<file path="config.mk">
export PLATFORM = ihp-sg13g2
export DESIGN_NAME = multi_timer
export DESIGN_NICKNAME = d
export VERILOG_FILES = /design/src/rtl/multi_timer.sv
export SDC_FILE = /design/constraint.sdc
export NUM_CORES = 1
export LEC_CHECK = 0
export BUFFER_PORTS_ARGS = -buffer_cell sg13g2_buf_2
export CORE_UTILIZATION = 30
export DETAILED_ROUTE_END_ITERATION = 6
export GPL_TIMING_DRIVEN = 0
export HOLD_SLACK_MARGIN = 0.06
export PLACE_DENSITY = 0.58
export SETUP_SLACK_MARGIN = 0.05
export SLEW_MARGIN = 30
export SYNTH_ARGS = -nofsm -noshare
export SYNTH_HDL_FRONTEND = slang
export SYNTH_SLANG_ARGS = --single-unit
export TNS_END_PERCENT = 5
</file>
<file path="constraint.sdc">
create_clock -name clk -period 3.3 [get_ports clk]
set_input_delay 0.66 -clock clk [delete_from_list [all_inputs] [get_ports clk]]
set_output_delay 0.66 -clock clk [all_outputs]
set_load 0.005 [all_outputs]
</file>
<file path="src/rtl/multi_timer.sv">
// multi_timer: bank of NUM_CH down-counting timers behind a simple word-addressed register bus,
// each with one-shot/auto-reload modes, a sticky pending flag and a maskable interrupt.
module multi_timer #(
    parameter int NUM_CH = 2,
    parameter int WIDTH  = 32
) (
    input  logic        clk,
    input  logic        reset,
    input  logic [29:0] addr,
    input  logic        we,
    input  logic [31:0] din,
    output logic [31:0] dout,
    output logic        irq
);
    typedef enum logic [1:0] {IDLE, LOAD, CNT, INT} state_t;
    localparam logic [WIDTH-1:0] ONE = 1;
    logic [1:0] sel;
    logic [2:0] ch;
    logic [NUM_CH-1:0][31:0] rd;
    logic [NUM_CH-1:0] irq_v;
    logic unused_bits;
    assign sel = addr[1:0];
    assign ch = addr[4:2];
    assign unused_bits = ^{addr[29:5], din};
    for (genvar g = 0; g < NUM_CH; g++) begin : gen_ch
        state_t state_q, state_d;
        logic [3:0] ctrl_q, ctrl_d;
        logic pend_q, pend_d;
        logic [WIDTH-1:0] preset_q, preset_d, count_q, count_d;
        logic hit;
        assign hit = we && ch == 3'(g);
        // A bus write to this channel freezes its FSM for that cycle.
        always_comb begin
            state_d = state_q;
            ctrl_d = ctrl_q;
            pend_d = pend_q;
            preset_d = preset_q;
            count_d = count_q;
            if (hit) begin
                if (sel == 2'd0) begin
                    ctrl_d = din[3:0];
                    pend_d = 1'b0;
                end else if (sel == 2'd1) begin
                    preset_d = din[WIDTH-1:0];
                end
            end else begin
                case (state_q)
                    IDLE: state_d = ctrl_q[0] ? LOAD : IDLE;
                    LOAD: begin
                        count_d = preset_q;
                        state_d = CNT;
                    end
                    CNT: begin
                        if (!ctrl_q[0]) begin
                            state_d = IDLE;
                        end else if (count_q > ONE) begin
                            count_d = count_q - ONE;
                        end else begin
                            count_d = '0;
                            pend_d = 1'b1;
                            state_d = INT;
                        end
                    end
                    INT: begin
                        if (ctrl_q[2:1] == 2'b01) begin
                            state_d = LOAD;
                        end else begin
                            ctrl_d[0] = 1'b0;
                            state_d = IDLE;
                        end
                    end
                endcase
            end
        end
        always_ff @(posedge clk) begin
            if (reset) begin
                state_q <= IDLE;
                ctrl_q <= '0;
                pend_q <= 1'b0;
                preset_q <= '0;
                count_q <= '0;
            end else begin
                state_q <= state_d;
                ctrl_q <= ctrl_d;
                pend_q <= pend_d;
                preset_q <= preset_d;
                count_q <= count_d;
            end
        end
        assign rd[g] = sel == 2'd0 ? {27'b0, pend_q, ctrl_q} :
                       sel == 2'd1 ? 32'(preset_q) :
                       sel == 2'd2 ? 32'(count_q) : 32'b0;
        assign irq_v[g] = pend_q & ctrl_q[3];
    end
    always_comb begin
        dout = '0;
        for (int i = 0; i < NUM_CH; i++) begin
            if (ch == 3'(i)) dout = rd[i];
        end
    end
    assign irq = |irq_v;
endmodule

</file>
==> results.md, run 1 <==
- Outcome: finished, violations left
- Violated checks: max-fanout violations
- CORE AREA: 53700 um^2
- Slew headroom: 77.6%
- Post-cts gate resize count: 0
- Final setup viols: 0
- Final Skew: roughly 0.007 ns
- Fin crit share: ~84%
- Maximum Capacitance Violations: 0
- DR iter-0 viols: around 890
- RSZ-0062 raised after global routing: false
- Number of diodes: 0
- Endpoints failing hold: 0
- Required @ worst endpoint: about 2.6 ns
- Tightest Pin Transition: 0.562 ns
- Net Switching: about 0.8 mW
- WP data arrival: 2.12 ns
- Routability-driven placement congestion ratio: 0.524
- DR DRC count: 0
- Register area share after synthesis: 42.6%
- Post-layout net count: 1590
- Synth Register Bits: 142
- Utilization after layout: a little under two fifths
- Seq pwr share: between 50% and 60%
- Number of port buffers: 70
- DR pass1 iterations: 4
- Std cell rows: about 60
- Post-synthesis cell count: 1178
- Die width: 268 um
- Initial Util: 30.4%
- Max FO, Critical Path: 8
- Startpoint types: input pin
- Post-DP HPWL: 41600 um
- Initial antenna violation count: 0
- CP Capture Type: primary output
- Max Slew Vio Count: 0
- Grt ovf: 0
- Worst setup path class: in -> out
- Largest net degree at the start of global routing: 17
- Die Ht: 268 um
- Hold Crit Endpoint: gen_ch[1].preset_q[20]
- Crit path time final: about 2.8 ns
- Number of global-route vias before repair: between 9000 and 10000
- Commonest cells after routing, fill and taps aside: 207 x buf_1, 164 x nand2_1, 150 x a21oi_1, 142 x dfrbpq_1, 142 x tiehi
- Routed wire length: about 52000 um
- First-pass GRT wire length: 75000 um
- Dpl ws: around 0.55 ns
- Post-DR vias/cell: 6.67
- Worst R2R Path Depth: 9
- Hold Slack: about 0.32 ns
- Most common cell after layout, fill and taps aside: buf_1
- Clock root buffer: buf_8
- Synth Flop Type: dfrbpq_1
- Post-CTS setup buffer count: 0
- FF-to-FF End: gen_ch[1].count_q[26]
- Peak supply drop: slightly below 6000 uV
- Design area: 20200 um^2
- TritonCTS clock tree: done
- Synth warnings: 1
- ANT nets after route: 0
- Fill count: 3531
- CTS clk-pin slew, worst paths: 0.03 ns
- H-Tree Depth: 5
- Achievable Freq: between 0.3 and 0.4 GHz
- Via count: 10300
- Pwr dens: 228 nW/um^2
- All-Layer GR Usage: under 10%
- CTS Buffer Depth: 3
- CTS sink count: around 140
- Syn avg cell area: approximately 14 um^2
- Area after DPL: 18600 um^2
- Hold Crit Start: gen_ch[1].preset_q[20]
- Share of post-route cells with drive strength above 1: 9.04%
- Hold depth: 2
- Clock power frac: 46.0%
- Finished Layout Cells: 1537
- Die ar.: between 70000 and 80000 um^2
- Internal: about 3.8 mW
- Placed cell count: 1474
- Pwr Total: roughly 4.6 mW
- Final worst slack: around 0.52 ns
- Io pins: 98
- Post-Syn Area: 16300 um^2
- Post-synth cell types: 31
- Leak: roughly 2200 nW
- Tap cells: 0
- Clk Latency, worst-skew pair: 0.37 ns
- WL/cell: 33.7 um
- Worst Hold Class: reg -> reg
- R2R setup slack: roughly 1.0 ns
- Max-fanout violation count: 1
- Sum of negative setup slack: 0 ns
- Sw Ratio: 16.9%
- Area Overhead vs Synth: 23.6%
- Logic gate share of total power: 3.2%
- Reg-to-reg critical path startpoint: gen_ch[1].state_q[1]
- Hold-fix buffer count after cts: 0
- CTS Buf Count: between 40 and 50
==> worst max-delay path by stage <==
stage | depth (start not counted) | slack [ns] | startpoint | endpoint
2_1_floorplan | 7 | 1.36 | addr[0] | dout[2]
3_3_place_gp | 8 | 0.72 | addr[1] | dout[20]
3_5_place_dp | 11 | 0.55 | addr[0] | dout[20]
4_1_cts | 11 | 0.54 | addr[0] | dout[20]
5_1_grt | 11 | 0.43 | addr[0] | dout[20]
6_report | 11 | 0.52 | addr[0] | dout[20]
==> layout make-up <==
cell class / count / area, um^2 / area share [%]
plain buffers: 136 / 1040 / 5.15
clock buffers: 49 / 1500 / 7.45
clock inverters: 14 / 76.2 / 0.377
inverters: 20 / 109 / 0.539
multi-input cells: 879 / 8230 / 40.8
flip-flops and latches: 142 / 6960 / 34.4
tie cells: 142 / 1030 / 5.10
repair buffers: 155 / 1250 / 6.20
==> critical path, stage by stage <==
cell	delay (ns)
buf_2	0.09
inv_1	0.05
nor2_1	0.07
buf_1	0.12
buf_1	0.23
buf_1	0.17
buf_1	0.22
a22oi_1	0.16
nand2b_1	0.13
o21ai_1	0.09
buf_2	0.13
==> cell usage after synthesis (all sizes together), types with 12 or more instances <==
cell / number / area [um^2]
nand2: 165 / 1200
and3: 20 / 254
nor2: 55 / 406
dfrbpq: 142 / 6960
a221oi: 18 / 261
inv: 20 / 109
and2: 38 / 345
mux2: 13 / 236
a21oi: 150 / 1360
buf: 136 / 1040
a22oi: 92 / 998
nand2b: 50 / 454
nand3: 21 / 191
nor3: 69 / 633
nor2b: 12 / 109
o21ai: 108 / 980
nor4: 35 / 403
==> cell families after synthesis <==
logic type,after synthesis,share of synthesized area (%)
simple gates,494,26.6
compound gates,372,22.3
buf+inv,156,7.03
flops,142,42.6
mux,13,1.44
other cells,1,0.0444
==> registers in the layout, summed over array words and instances (netlist names) <==
register         flops
gen_ch.preset_q     64
gen_ch.ctrl_q        8
gen_ch.state_q       4
gen_ch.count_q      64
gen_ch.pend_q        2
==> power by group through the flow <==
stage	clock network [mW]	registers [mW]	logic, mW
after floorplan	0	2.36	0.0713
after global placement	0	2.36	0.127
after detailed placement	0	2.36	0.141
after CTS	2.12	2.34	0.141
after global routing	2.21	2.34	0.160
final	2.12	2.34	0.145
==> per-layer routing <==
layer / part of all wire [%] / wire length (um) / GRT usage [%] / up-vias
Metal2: 49 / 25300 / 23.7 / 4800
Metal4: 9.8 / 5090 / 1.03 / 20
Metal1: - / - / - / 4864
Metal5: 0.30 / 156 / 0 / -
Metal3: 41 / 21300 / 13.7 / 567
(Power assumes the default switching activity.)
==> run 2, diff against run 1 <==
--- a/config.mk
+++ b/config.mk
@@ -5,12 +5,13 @@
 export SDC_FILE = /design/constraint.sdc
 export NUM_CORES = 1
 export LEC_CHECK = 0
+export ABC_AREA = 1
 export BUFFER_PORTS_ARGS = -buffer_cell sg13g2_buf_2
 export CORE_UTILIZATION = 30
 export DETAILED_ROUTE_END_ITERATION = 6
 export GPL_TIMING_DRIVEN = 0
 export HOLD_SLACK_MARGIN = 0.06
-export PLACE_DENSITY = 0.58
+export PLACE_DENSITY = 0.6
 export SETUP_SLACK_MARGIN = 0.05
 export SLEW_MARGIN = 30
 export SYNTH_ARGS = -nofsm -noshare
==> constraint.sdc (replaced) <==
create_clock -name clk -period 2.4 [get_ports clk]
set_input_delay 0.48 -clock clk [delete_from_list [all_inputs] [get_ports clk]]
set_output_delay 0.48 -clock clk [all_outputs]
set_load 0.005 [all_outputs]
==> results.md, run 2 <==
- Required @ worst endpoint: 1.92 ns (was 2.64 ns)
- TritonCTS clock tree: done (unchanged)
- Post-synth top area share: 44.3% (was 42.6%)
- Die Ht: 264 um (was 268 um)
- RSZ-0062 raised after global routing: true (was false)
- Via count: 9082 (was 10300)
- Hold-fix buffer count after cts: 0 (unchanged)
- Tightest Pin Transition: 0.336 ns (was 0.562 ns)
- Hold Crit Start: reset (was gen_ch[1].preset_q[20])
- WL/cell: 29.9 um (was 33.7 um)
- Slew headroom: 86.6% (was 77.6%)
- Std cell rows: 60 (was 61)
- Syn avg cell area: 13.3 um^2 (was 13.9 um^2)
- DR DRC count: 0 (unchanged)
- CP Capture Type: primary output (unchanged)
- Crit path time final: approximately 2.3 ns
- Top Registers: gen_ch.count_q: 64 flops, gen_ch.preset_q: 64 flops, gen_ch.ctrl_q: 8 flops (unchanged)
- Pwr dens: 348 nW/um^2 (was 228 nW/um^2)
- Startpoint types: input pin (unchanged)
- Leak: 2110 nW (was 2170 nW)
- Fin crit share: between 90% and 100%
- Post-Syn Area: 15700 um^2 (was 16300 um^2)
- Register area share after synthesis: 44.3% (was 42.6%)
- Post-DP HPWL: 37900 um (was 41600 um)
- CTS Buf Count: 49 (unchanged)
- Endpoints failing hold: 0 (unchanged)
- Final worst slack: 0.133 ns (was 0.518 ns)
- CTS Buffer Depth: 3 (unchanged)
- Area Overhead vs Synth: 24.4% (was 23.6%)
- H-Tree Depth: 5 (unchanged)
- CTS sink count: 142 (unchanged)
- Largest area contributor in the netlist: dfrbpq_1 (unchanged)
- Crit path launch: addr[1] (was addr[0])
- Number of port buffers: 72 (was 70)
- Final Skew: 0.00546 ns (was 0.00693 ns)
- Violated checks: max-fanout violations (unchanged)
- Initial Util: 30.3% (was 30.4%)
- Fill count: 3360 (was 3531)
- Synth Flop Type: dfrbpq_1 (unchanged)
- Clock root buffer: buf_8 (unchanged)
- Clk Latency, worst-skew pair: 0.37 ns (about the same)
- Top-count cell post-synth: a21oi_1 (was nand2_1)
- Tap cells: 0 (unchanged)
- Sum of negative setup slack: 0 ns (unchanged)
- Post-synthesis cell count: 1180 (was 1178)
- Commonest cells after routing, fill and taps aside: 209 x a21oi_1, 205 x o21ai_1, 161 x inv_1, 142 x dfrbpq_1, 142 x tiehi (was 207 x buf_1, 164 x nand2_1, 150 x a21oi_1, 142 x dfrbpq_1, 142 x tiehi)
- Post-DR vias/cell: 5.93 (was 6.67)
- Worst Hold Class: in -> reg (was reg -> reg)
- Routed wire length: 45800 um (was 51900 um)
- Number of diodes: 0 (unchanged)
- Grt ovf: 0 (unchanged)
- Top post-synthesis cells by area: dfrbpq_1 44%, a21oi_1 12%, o21ai_1 12% (was dfrbpq_1 43%, a21oi_1 8.3%, nand2_1 7.3%)
- ANT nets after route: 0 (unchanged)
- Post-CTS setup buffer count: 0 (unchanged)
- WP data arrival: 1.79 ns (was 2.12 ns)
- Number of global-route vias before repair: 9130 (was 9925)
- DR pass1 iterations: 4 (unchanged)
- CTS clk-pin slew, worst paths: 0.02 ns (was 0.03 ns)
- Die ar.: 69600 um^2 (was 72000 um^2)
- First-pass GRT wire length: 67500 um (was 75000 um)
- Max-fanout violation count: 1 (unchanged)
- Maximum Capacitance Violations: 0 (unchanged)
- Final setup viols: 0 (unchanged)
- Outcome: finished, violations left (unchanged)
- Pwr Total: 6.80 mW (was 4.61 mW)
- Worst setup path class: in -> out (unchanged)
- Die width: 264 um (was 268 um)
- Reg-to-reg critical path startpoint: gen_ch[1].count_q[25] (was gen_ch[1].state_q[1])
- Synth Register Bits: 142 (unchanged)
- Post-layout net count: 1584 (was 1590)
- Post-synth cell types: 27 (was 31)
- Max Slew Vio Count: 0 (unchanged)
- Largest net degree at the start of global routing: 17 (unchanged)
- Most common cell after layout, fill and taps aside: a21oi_1 (was buf_1)
- All-Layer GR Usage: 8.69% (was 9.32%)
- Routability-driven placement congestion ratio: 0.519 (was 0.524)
- Synth warnings: 1 (unchanged)
- Peak supply drop: 4530 uV (was 5810 uV)
- Initial antenna violation count: 0 (unchanged)
- Achievable Freq: 0.441 GHz
- Max FO, Critical Path: 8 (unchanged)
- Dpl ws: -0.147 ns (was 0.546 ns)
- CORE AREA: 51800 um^2 (was 53700 um^2)
- Post-synth top cells: 209 x a21oi_1, 205 x o21ai_1, 147 x inv_1 (was 164 x nand2_1, 150 x a21oi_1, 142 x dfrbpq_1)
- Share of post-route cells with drive strength above 1: 12.0% (was 9.04%)
- Io pins: 98 (unchanged)
- DR iter-0 viols: 513 (was 894)
## run 2: final cells by class
| class | count | area (um^2) | area share, % |
|---|---|---|---|
| multi-input combinational | 802 | 7210 | 36.9 |
| sequential | 142 | 6960 | 35.6 |
| clock buffer | 49 | 1500 | 7.69 |
| timing repair buffer | 147 | 1220 | 6.24 |
| tie | 142 | 1030 | 5.27 |
| inverter | 151 | 829 | 4.24 |
| buffer | 84 | 722 | 3.69 |
| clock inverter | 14 | 76.2 | 0.390 |
## run 2: what timing repair did
action	CTS	global route
pin swaps	0	0
gates resized for setup	5	6
endpoints found under the setup margin	18	20
endpoints found under the hold margin	0	0
## run 2: power breakdown
group / total (mW) / internal [mW] / switching [mW]
clock: 2.90 / 1.99 / 0.903
combinational: 0.603 / 0.190 / 0.413
sequential: 3.30 / 3.27 / 0.0293
total: 6.80 / 5.45 / 1.34
## run 2: kinds of logic (layout without fill, tap and decap cells)
| logic type | after synthesis | after routing | synth area share (%) |
|---|---|---|---|
| XOR/XNOR | 7 | 7 | 0.647 |
| AND/OR/NAND/NOR | 320 | 320 | 17.0 |
| other | 1 | 142 | 0.0462 |
| buffers and inverters | 235 | 445 | 9.85 |
| AO/OA/AOI/OAI | 475 | 475 | 28.2 |
| flip-flops | 142 | 142 | 44.3 |
## run 2: critical path: stages
cell     delay [ns]
buf_2          0.07
inv_1          0.04
nor2_2         0.11
buf_1          0.17
buf_2          0.18
buf_1          0.17
buf_2          0.17
a22oi_1        0.11
o21ai_1        0.16
buf_2          0.12
## run 2: path summary, 6_finish.rpt
check                           to  slack (ns)  cells after the start
min reg2reg  gen_ch[1].preset_q[9]        0.30                      2
min               gen_ch[1].pend_q        0.29                      2
max reg2reg  gen_ch[1].count_q[30]        0.67                     11
max                       dout[23]        0.13                     10
## run 2: metrics by stage
stage,hold WS (ns),util (%),instances,area [um^2]
floorplan,0.277,-,1321,16700
global placement,0.289,33.6,1393,17400
detailed placement,0.295,34.6,1468,17900
CTS,0.264,37.7,1531,19500
global route,0.267,37.7,1531,19500
finish,0.287,37.7,1531,19500
## run 2: metal layers
| layer | up-vias | global-route usage (%) | wire length, um |
|---|---|---|---|
| Metal1 | 4650 | - | - |
| Metal2 | 4199 | 19.6 | 21700 |
| Metal3 | 229 | 15.5 | 22800 |
| Metal4 | 4 | 0 | 1300 |
| Metal5 | - | 0 | 44 |
==> run 3, diff against run 2 <==
--- a/config.mk
+++ b/config.mk
@@ -6,12 +6,13 @@
 export NUM_CORES = 1
 export LEC_CHECK = 0
 export ABC_AREA = 1
-export BUFFER_PORTS_ARGS = -buffer_cell sg13g2_buf_2
 export CORE_UTILIZATION = 30
 export DETAILED_ROUTE_END_ITERATION = 6
+export DONT_BUFFER_PORTS = 1
 export GPL_TIMING_DRIVEN = 0
 export HOLD_SLACK_MARGIN = 0.06
-export PLACE_DENSITY = 0.6
+export PLACE_DENSITY = 0.56
+export REMOVE_ABC_BUFFERS = 1
 export SETUP_SLACK_MARGIN = 0.05
 export SLEW_MARGIN = 30
 export SYNTH_ARGS = -nofsm -noshare
==> constraint.sdc (replaced) <==
create_clock -name clk -period 2.2 [get_ports clk]
set_input_delay 0.44 -clock clk [delete_from_list [all_inputs] [get_ports clk]]
set_output_delay 0.44 -clock clk [all_outputs]
set_load 0.005 [all_outputs]
==> results.md, run 3 (same netlist as run 2, synthesis figures left out) <==
- Outcome: finished, violations left (unchanged)
- Violated checks: max-fanout violations (unchanged)
- Fin crit share: slightly above 90%
- Startpoint types: input pin (unchanged)
- Crit path time final: 2.05 ns
- Post-layout net count: 1474 (was 1584)
- Die Ht: 264 um (unchanged)
- Std cell rows: 60 (unchanged)
- Required @ worst endpoint: 2.46 ns (was 1.92 ns)
- Hold Slack: 0.123 ns (was 0.287 ns)
- All-Layer GR Usage: 8.26% (was 8.69%)
- RSZ-0062 raised after global routing: false (was true)
- Max Slew Vio Count: 0 (unchanged)
- Clk Latency, worst-skew pair: 0.38 ns (was 0.37 ns)
- Share of post-route cells with drive strength above 1: 7.25% (was 12.0%)
- Leak: 2150 nW (was 2110 nW)
- Largest net degree at the start of global routing: 17 (unchanged)
- Max-fanout violation count: 1 (unchanged)
- WL/cell: 30.7 um (was 29.9 um)
- Tap cells: 0 (unchanged)
- Slew headroom: 88.6% (was 86.6%)
- Post-DP HPWL: 33800 um (was 37900 um)
- Pwr dens: 397 nW/um^2 (was 348 nW/um^2)
- DR DRC count: 0 (unchanged)
- CORE AREA: 51800 um^2 (unchanged)
- Final worst slack: 0.153 ns (was 0.133 ns)
- Design area: 18600 um^2 (was 19500 um^2)
- Most common cell after layout, fill and taps aside: a21oi_1 (unchanged)
- Io pins: 98 (unchanged)
- Endpoints failing hold: 0 (unchanged)
- CP Capture Type: flop (was primary output)
- Number of port buffers: 0 (was 72)
- DR iter-0 viols: 487 (was 513)
- First-pass GRT wire length: 64700 um (was 67500 um)
- Area Overhead vs Synth: 18.1% (was 24.4%)
- Number of global-route vias before repair: 8751 (was 9130)
- Final setup viols: 0 (unchanged)
- Initial Util: 30.3% (unchanged)
- Die width: 264 um (unchanged)
- H-Tree Depth: 5 (unchanged)
- Number of diodes: 0 (unchanged)
- Initial antenna violation count: 0 (unchanged)
- Commonest cells after routing, fill and taps aside: 209 x a21oi_1, 205 x o21ai_1, 159 x inv_1, 142 x dfrbpq_1, 142 x tiehi (was 209 x a21oi_1, 205 x o21ai_1, 161 x inv_1, 142 x dfrbpq_1, 142 x tiehi)
- Tightest Pin Transition: 0.286 ns (was 0.336 ns)
- CTS Buf Count: 49 (unchanged)
- Routed wire length: 43600 um (was 45800 um)
- Clock root buffer: buf_8 (unchanged)
- Die ar.: 69600 um^2 (unchanged)
- Maximum Capacitance Violations: 0 (unchanged)
- Fill count: 3434 (was 3360)
- CTS clk-pin slew, worst paths: 0.03 ns (was 0.02 ns)
- Achievable Freq: 0.488 GHz
- Max FO, Critical Path: 8 (unchanged)
- WP data arrival: 2.30 ns (was 1.79 ns)
- Area after DPL: 16900 um^2 (was 17900 um^2)
- Worst Hold Class: in -> reg (unchanged)
- DR pass1 iterations: 5 (was 4)
- ANT nets after route: 0 (unchanged)
- Post-DR vias/cell: 6.16 (was 5.93)
- CTS sink count: 142 (unchanged)
- Grt ovf: 0 (unchanged)
- Utilization after layout: 35.8% (was 37.7%)
- Peak supply drop: 9610 uV (was 4530 uV)
- Final Skew: 0.00789 ns (was 0.00546 ns)
- Routability-driven placement congestion ratio: 0.472 (was 0.519)
- Sum of negative setup slack: 0 ns (unchanged)
- Top Registers: gen_ch.count_q: 64 flops, gen_ch.preset_q: 64 flops, gen_ch.ctrl_q: 8 flops (unchanged)
- CTS Buffer Depth: 3 (unchanged)
- Via count: 8754 (was 9082)
- Dpl ws: -0.867 ns (was -0.147 ns)
- Worst setup path class: in -> reg (was in -> out)
- TritonCTS clock tree: done (unchanged)
run 3: report_power, final:
part	switching (mW)	internal [mW]
logic	0.421	0.172
clock network	1.00	2.17
registers	0.0339	3.56
run 3: path summary, 6_finish.rpt:
path | from | to | slack [ns] | cells past startpoint
max | addr[3] | gen_ch[0].count_q[22] | 0.15 | 14
min | reset | gen_ch[0].pend_q | 0.12 | 1
max reg2reg | gen_ch[1].state_q[1] | gen_ch[1].count_q[18] | 0.20 | 17
min reg2reg | gen_ch[1].preset_q[24] | gen_ch[1].preset_q[24] | 0.30 | 2
run 3: through the flow:
stage	std cells	power, mW
floorplan	1237	4.02
global placement	1237	4.19
detailed placement	1358	4.20
CTS	1421	7.36
global route	1421	7.58
finish	1421	7.37
run 3: per-layer routing:
metal	track usage [%]	routed length, um	vias up
Metal5	0	0	-
Metal1	-	-	4426
Metal4	0.173	1680	0
Metal2	19.6	21600	4084
Metal3	13.8	20300	244
run 3: final cells by class:
cell class | instances | area, um^2 | area share, %
clock buffer | 49 | 1500 | 8.10
clock inverter | 14 | 76.2 | 0.411
inverter | 151 | 833 | 4.49
multi-input combinational | 802 | 7210 | 38.8
sequential | 142 | 6960 | 37.5
tie | 142 | 1030 | 5.55
timing repair buffer | 121 | 953 | 5.13
run 3: timing repair:
| action | CTS | global route |
|---|---|---|
| hold buffers | 0 | 0 |
| hold endpoints to repair | 0 | 0 |
| gates resized for setup | 14 | 18 |
| pin swaps | 0 | 1 |
| setup buffers | 0 | 0 |
| endpoints found under the setup margin | 69 | 66 |
run 3: worst max-delay path: stages:
cell     delay (ns)
nor3_2         0.21
inv_2          0.15
buf_4          0.16
nor2_2         0.12
inv_1          0.09
nand2_1        0.08
buf_2          0.15
buf_4          0.16
buf_2          0.16
inv_2          0.07
buf_1          0.15
buf_2          0.17
o21ai_1        0.12
a21oi_1        0.05
